===== src/rtl/fifo_stream_reader.sv =====
// Read-side drain engine for the synchronous FIFO: pops words, absorbs the one-cycle
// read latency in a 2-entry buffer and presents them on a valid/ready stream.
module fifo_stream_reader #(
  parameter int DATA_WIDTH = 8,
  parameter int CNT_WIDTH  = 16
) (
  input  logic                  clk,
  input  logic                  rst,
  input  logic                  fifo_empty,
  input  logic [DATA_WIDTH-1:0] fifo_data,
  output logic                  fifo_r_en,
  output logic                  m_valid,
  output logic [DATA_WIDTH-1:0] m_data,
  input  logic                  m_ready,
  output logic [CNT_WIDTH-1:0]  word_count,
  output logic                  busy
);

  typedef enum logic [1:0] {
    OCC_0 = 2'd0,
    OCC_1 = 2'd1,
    OCC_2 = 2'd2
  } occ_t;

  occ_t                  occ, occ_next;
  logic                  pending;
  logic [DATA_WIDTH-1:0] head, tail, head_next, tail_next;
  logic                  pop, push;
  logic [2:0]            level;
  logic [2:0]            limit;

  assign m_valid = (occ != OCC_0);
  assign m_data  = head;
  assign busy    = (occ != OCC_0) || pending;
  assign pop     = m_valid && m_ready;
  assign push    = pending;

  // Words owned after this edge (buffered + in flight) must leave room for one more pop.
  assign level     = {1'b0, occ} + {2'b00, pending};
  assign limit     = 3'd1 + {2'b00, pop};
  assign fifo_r_en = !rst && !fifo_empty && (level <= limit);

  always_comb begin
    // NOTE: every variable gets its hold value first so no path through the case infers a latch.
    occ_next  = occ;
    head_next = head;
    tail_next = tail;
    case ({push, pop})
      2'b10: begin
        if (occ == OCC_0) begin
          head_next = fifo_data;
          occ_next  = OCC_1;
        end else begin
          tail_next = fifo_data;
          occ_next  = OCC_2;
        end
      end
      2'b01: begin
        head_next = tail;
        occ_next  = (occ == OCC_2) ? OCC_1 : OCC_0;
      end
      2'b11: begin
        if (occ == OCC_2) begin
          head_next = tail;
          tail_next = fifo_data;
        end else begin
          head_next = fifo_data;
        end
      end
      default: ;
    endcase
  end

  // NOTE: state uses non-blocking assignments so every register samples pre-edge values.
  always_ff @(posedge clk) begin
    if (rst) begin
      occ        <= OCC_0;
      pending    <= 1'b0;
      // NOTE: the buffer registers are cleared too, so m_data reads 0 out of reset.
      head       <= '0;
      tail       <= '0;
      word_count <= '0;
    end else begin
      occ     <= occ_next;
      pending <= fifo_r_en;
      head    <= head_next;
      tail    <= tail_next;
      if (pop) word_count <= word_count + CNT_WIDTH'(1);
    end
  end

endmodule


===== config.mk =====
export PLATFORM = asap7
export DESIGN_NAME = fifo_stream_reader
export DESIGN_NICKNAME = d
export VERILOG_FILES = /design/src/rtl/fifo_stream_reader.sv
export SDC_FILE = /design/constraint.sdc
export NUM_CORES = 1
export LEC_CHECK = 0
export ABC_AREA = 1
export BUFFER_PORTS_ARGS = -buffer_cell BUFx4_ASAP7_75t_R
export CAP_MARGIN = 20
export CORE_MARGIN = 1.2
export CORE_UTILIZATION = 45
export CORNER = TC
export DETAILED_ROUTE_END_ITERATION = 16
export PLACE_DENSITY = 0.68
export SYNTH_ARGS = -nofsm -noshare
export SYNTH_HDL_FRONTEND = slang
export SYNTH_SLANG_ARGS = --single-unit

===== constraint.sdc =====
# times in ps, capacitances in fF
create_clock -name clk -period 630 [get_ports clk]
set_input_delay 157.5 -clock clk [delete_from_list [all_inputs] [get_ports clk]]
set_output_delay 157.5 -clock clk [all_outputs]
set_load 1 [all_outputs]

==> qor.csv, run 1 <==
stage,metric,value,unit
run_status,status,finished clean,
setup_path,crit_start,rst,
timing,fin_crit,433,ps
floorplanning,fp.coreArea,54.7,µm²
cts,postCtsResizedCells,0,
final_layout,final_area,31.0,µm²
worst_hold_path,min_path_type,reg2reg,
synthesis,syn_inst,204,
worst_hold_path,hp-start,tail[6]$_SDFFE_PP0P_,
setup_path,path_class,in2out,
setup_path,reg2reg_to,m_data[6]$_SDFFE_PP0P_,
floorplanning,start_util,47.4,%
synthesis,ys_types,26,
timing,finalHoldViolCount,0,
timing,slew_headroom,48.9,%
floorplanning,fp.dieArea,99.8,µm²
timing,tightestPinTransition,164,ps
cts,htreeDepth,2,
synthesis,synth_top_area_share,39.3,%
placed_design,io_buffers,38,
floorplanning,ios,39,
timing,rsz0062_at_grt,no,
synthesis,async_flop_share,0,%
setup_path,crit_fanout,17,
final_layout,num-nets-final,252,
synthesis,synth_area,25.9,µm²
final_layout,diodes,0,
floorplanning,rows,27,
detailed_routing,ant_nets,0,
detailed_routing,num_vias,1688,
synthesis,yosys-top-cells-area,"DFFHQNx1, NOR2x1, AOI21x1, OA21x2, INVx1",
detailed_routing,drtPass1Iterations,2,
cts,cts.sinks,35,
global_route,grt_max_degree,20,
detailed_routing,drtIter0Drc,21,
synthesis,ys_warn_count,1,
cts,clock_latency,52,ps
floorplanning,die_height,9.99,µm
setup_path,setup.worst_path.end,fifo_r_en,
floorplanning,die_w,9.99,µm
cts,clockBufferDepth,2,
synthesis,synth_common_cells,"DFFHQNx1, INVx1, NOR2x1, OA21x2",
run,maxCapViolations,0,
timing,finalSetupViolations,0,
timing,period_share,68.8,%
detailed_routing,drc,0,
power_and_ir_drop,ir_drop,1.18,mV
cts,cts_tree,done,
timing,final.setup_skew,5.36,ps
global_route,first_global_vias,1566,
global_route,gr-total-overflow,0,
synthesis,synth_fp_nets,216,
global_route,grt_pass1_wl,677,µm
setup_path,r2r_slack,332,ps
setup_path,r2r_cells,5,
placed_design,post-place-cells,287,
global_route,grt_use_total,5.28,%
power_and_ir_drop,p_per_area,4050,nW/µm²
detailed_routing,wl_per_cell,1.37,µm
synthesis,synth_flop_cell,DFFHQNx1,
cts,cts_setup_buffers,0,
timing,fmax,2.31,GHz
detailed_routing,routed_wl,404,µm
synthesis,ys_seq_elements,35,
detailed_routing,routed_via_density,5.74,
setup_path,cp_data_arrival_time,276,ps
cts,clock-root-buffer,BUFx2,
synthesis,yosys.area.top_type,DFFHQNx1,
final_layout,fin_cells,294,
setup_path,critical_path_required,473,ps
placed_design,gp_congestion,0.528,
timing,finalSetupTns,0,ps
placed_design,placed_cell_area,30.3,µm²
final_layout,drive_gt1_share,30.4,%
cts,cts_buffers,5,
synthesis,ys_seq_area_share,39.3,%
cts,ctsHoldBuffers,0,
power_and_ir_drop,power_leakage,0.0283,µW
synthesis,syn_area_per_cell,0.127,µm²
setup_path,end_kind,primary output,
setup_path,crit-reg2reg-launch,occ[0]$_SDFFE_PP0P_,
setup_path,crit_path_start_kind,input port,
final_layout,syn_to_final_growth,19.3,%
cts,clk_pin_slew,29,ps
timing,finalMaxSlewViolations,0,
placed_design,hpwl,308,µm
[registers in the layout, summed over array words and instances (netlist names)]
name        cells
tail            8
pending         1
m_data          8
word_count     16
occ             2
[layout make-up]
| class | count | area (µm²) |
|---|---|---|
| Multi-Input combinational cell | 123 | 12.9 |
| Sequential cell | 35 | 10.2 |
| Timing Repair Buffer | 38 | 3.88 |
| Inverter | 37 | 1.68 |
| Fill cell | 318 | 23.8 |
| Clock buffer | 7 | 0.685 |
| Tap cell | 54 | 1.57 |
[cell families after synthesis]
| kind of cell | count (synthesis) | share of synthesized area [%] |
|---|---|---|
| buf+inv | 46 | 10.8 |
| compound gates | 55 | 23.9 |
| simple gates | 68 | 25.9 |
| flops | 35 | 39.3 |
[critical path, cell delays in order]
cell and delay (ps):
BUFx4 38, OR3x1 42, NOR2x1 12, BUFx4 25
[report_power, final]
group / internal, µW / leakage [µW] / total (µW) / switching, µW
Clock: 17.6 / 0.000784 / 38.8 / 21.2
Combinational: 8.41 / 0.0198 / 16.8 / 8.33
Sequential: 68.0 / 0.00771 / 70.0 / 1.92
Total: 94.0 / 0.0283 / 125 / 31.4
[metal layers]
layer	global-route usage, %	wire [µm]	vias up
M1	-	-	725
M2	12.1	180	857
M3	8.83	173	81
M4	2.90	33	25
M5	2.16	18	0
M6	0	0	0
M7	0	0	-
[placed cells by master (no fill, tap or decap), types with 5 or more instances in the layout]
master,count
AND3x1,15
OAI22x1,6
BUFx4,38
NAND2x1,15
DFFHQNx1,35
OAI21x1,6
AOI21x1,14
INVx1,35
NOR2x1,21
NOR3x1,5
OA21x2,16
BUFx2,5
AO21x1,8
[stage by stage]
step / power, µW / util [%] / hold slack (ps) / worst slack [ps]
2_1_floorplan: 85.6 / - / 53.4 / 235
4_1_cts: 127 / 56.6 / 53.8 / 194
5_1_grt: 129 / 56.6 / 56.0 / 191
3_3_place_gp: 89.8 / 55.3 / 54.7 / 196
6_report: 125 / 56.6 / 53.6 / 197
3_5_place_dp: 89.8 / 55.3 / 54.9 / 195
[worst min path at each step]
stage	cells after the start	slack [ps]	endpoint
3_5_place_dp	1	55	tail[5]$_SDFFE_PP0P_
2_1_floorplan	1	53	tail[5]$_SDFFE_PP0P_
5_1_grt	1	56	tail[6]$_SDFFE_PP0P_
3_3_place_gp	1	55	tail[5]$_SDFFE_PP0P_
6_report	1	54	tail[6]$_SDFFE_PP0P_
4_1_cts	1	54	tail[5]$_SDFFE_PP0P_
Note: power is estimated with default switching activity, not from simulation.
==> run 2: changes to the inputs <==
--- a/config.mk
+++ b/config.mk
@@ -5,14 +5,14 @@
 export SDC_FILE = /design/constraint.sdc
 export NUM_CORES = 1
 export LEC_CHECK = 0
-export ABC_AREA = 1
+export ABC_AREA = 0
 export BUFFER_PORTS_ARGS = -buffer_cell BUFx4_ASAP7_75t_R
 export CAP_MARGIN = 20
 export CORE_MARGIN = 1.2
 export CORE_UTILIZATION = 45
 export CORNER = TC
 export DETAILED_ROUTE_END_ITERATION = 16
-export PLACE_DENSITY = 0.68
+export PLACE_DENSITY = 0.71
 export SYNTH_ARGS = -nofsm -noshare
 export SYNTH_HDL_FRONTEND = slang
 export SYNTH_SLANG_ARGS = --single-unit
==> constraint.sdc (replaced) <==
# times in ps, capacitances in fF
create_clock -name clk -period 360 [get_ports clk]
set_input_delay 90 -clock clk [delete_from_list [all_inputs] [get_ports clk]]
set_output_delay 90 -clock clk [all_outputs]
set_load 1 [all_outputs]
==> qor.csv, run 2 <==
stage,metric,value,unit
synthesis,yosys.area.top_type,DFFHQNx1,
global_route,grt_max_degree,34,
synthesis,synth_common_cells,"INVx1, DFFHQNx1, OA211x2, NAND2x1, AND2x2",
synthesis,synth_area,25.3,µm²
timing,final.setup_skew,4.34,ps
global_route,gr-total-overflow,0,
timing,fmax,2.94,GHz
timing,period_share,94.3,%
cts,postCtsResizedCells,0,
detailed_routing,ant_nets,0,
global_route,grt_pass1_wl,791,µm
placed_design,hpwl,340,µm
timing,finalHoldViolCount,0,
timing,finalMaxSlewViolations,0,
setup_path,crit-reg2reg-launch,occ[0]$_SDFFE_PP0P_,
detailed_routing,drtPass1Iterations,4,
timing,slew_headroom,72.3,%
synthesis,ys_types,30,
setup_path,critPathMaxStageDelay,93,ps
final_layout,num-nets-final,250,
cts,htreeDepth,2,
placed_design,placed_cell_area,30.0,µm²
worst_hold_path,hold_depth,2,
detailed_routing,routed_via_density,6.39,
cts,clock-root-buffer,BUFx2,
timing,fin_crit,340,ps
setup_path,critical_path_required,270,ps
synthesis,synthSimpleGateAreaFrac,19.9,%
cts,clk_pin_slew,31,ps
setup_path,path_cells,"OA21x2, AO21x1, AND3x1, BUFx4",
power_and_ir_drop,p_total,225,µW
synthesis,syn_area_per_cell,0.125,µm²
setup_path,r2r_cells,4,
placed_design,io_buffers,38,
synthesis,ys_warn_count,1,
final_layout,diodes,0,
detailed_routing,num_vias,1867,
floorplanning,die_height,9.90,µm
synthesis,synth_compound_area_share,25.8,%
cts,clockBufferDepth,2,
detailed_routing,routed_wl,475,µm
cts,cts_setup_buffers,0,
synthesis,synth_top_area_share,40.3,%
cts,cts_tree,done,
final_layout,mostFrequentLayoutCells,"INVx1, BUFx4, DFFHQNx1, OA211x2, NAND2x1",
final_layout,largest_reg_flops,16,
floorplanning,fp.dieArea,98.0,µm²
detailed_routing,drc,0,
worst_hold_path,min_delay_worst_endpoint,m_data[6]$_SDFFE_PP0P_,
setup_path,crit_path_start_kind,register,
final_layout,syn_to_final_growth,21.2,%
setup_path,r2r_slack,86,ps
placed_design,gp_congestion,0.520,
setup_path,path_class,reg2out,
detailed_routing,drtIter0Drc,58,
power_and_ir_drop,ir_drop,1.53,mV
timing,rsz0062_at_grt,no,
timing,tightestPinTransition,88.6,ps
floorplanning,fp.coreArea,54.3,µm²
synthesis,yosys-top-cells-area,"DFFHQNx1, OA211x2, INVx1, NAND2x1, AND2x2",
global_route,grt_use_total,6.21,%
cts,cts_buffers,5,
synthesis,synth_most_common_cell,INVx1,
synthesis,syn_inst,202,
cts,cts.sinks,35,
timing,holdWs,54.3,ps
synthesis,synth_comb_area_leader,compound AO/OA/AOI/OAI gates,
cts,clock_latency,52,ps
floorplanning,die_w,9.90,µm
synthesis,ys_seq_area_share,40.3,%
timing,finalSetupTns,0,ps
synthesis,yosys.area_share.adder,0,%
run_status,status,finished clean,
final_layout,regMostFlops,word_count,
worst_hold_path,hp-start,rst,
run,maxCapViolations,0,
final_layout,final_area,30.7,µm²
synthesis,ys_seq_elements,35,
final_layout,seq_area,10.2,µm²
synthesis,synth_fp_nets,214,
power_and_ir_drop,power_leakage,0.0303,µW
floorplanning,ios,39,
detailed_routing,wl_per_cell,1.63,µm
power_and_ir_drop,p_per_area,7340,nW/µm²
floorplanning,rows,27,
final_layout,final_util,56.5,%
synthesis,synth_flop_cell,DFFHQNx1,
global_route,first_global_vias,1721,
setup_path,cp_slowest_cell,DFFHQNx1,
setup_path,reg2reg_to,word_count[15]$_SDFFE_PP0P_,
final_layout,drive_gt1_share,42.0,%
final_layout,fill_cells,315,
setup_path,crit_fanout,11,
setup_path,cp_data_arrival_time,250,ps
worst_hold_path,min_path_type,in2reg,
synthesis,async_flop_share,0,%
floorplanning,start_util,46.6,%
synthesis,synth-xor-area-share,3.80,%
setup_path,end_kind,primary output,
final_layout,multi_input_area,12.5,µm²
cts,ctsHoldBuffers,0,
timing,finalSetupViolations,0,
-- run 2: worst max-delay path, delay by kind of cell (launching register included) --
family / cells / cell delay, ps
flip-flops: 1 / 93
AO/OA/AOI/OAI: 2 / 56
AND/OR/NAND/NOR: 1 / 25
buffers and inverters: 1 / 24
-- run 2: logic make-up after synthesis --
logic type	after synthesis
xor+xnor	6
compound gates	57
flops	35
simple gates	55
buf+inv	49
-- run 2: layer usage --
metal	global-route usage, %	routed length [µm]	vias up
M6	0	0	0
M5	2.26	16	0
M7	0	0	-
M3	11.0	213	99
M1	-	-	762
M2	14.4	206	980
M4	2.80	38	26
-- run 2: worst max path at each step --
stage | start | endpoint | slack, ps
floorplan | rst | fifo_r_en | 66
global placement | m_ready | fifo_r_en | 56
detailed placement | m_ready | fifo_r_en | 56
CTS | pending$_SDFF_PP0_ | fifo_r_en | 20
global route | pending$_SDFF_PP0_ | fifo_r_en | 8
finish | pending$_SDFF_PP0_ | fifo_r_en | 20
-- run 2: final cells by class --
cell class	instances	area share, %
clock buffers	7	2.23
inverters	39	5.61
multi-input cells	118	40.9
flip-flops and latches	35	33.3
well taps	54	5.13
repair buffers	39	12.9
-- run 2: stage by stage --
stage / setup WS [ps] / cells
after detailed placement: 56.1 / 285
final: 20.3 / 292
after global placement: 56.4 / 285
after global routing: 8.39 / 292
after CTS: 19.9 / 292
after floorplan: 65.8 / 202
-- run 2: power by group --
part / switching [µW] / total [µW] / internal, µW
Combinational: 15.5 / 33.9 / 18.3
Sequential: 2.95 / 123 / 120
Clock: 37.9 / 68.7 / 30.8
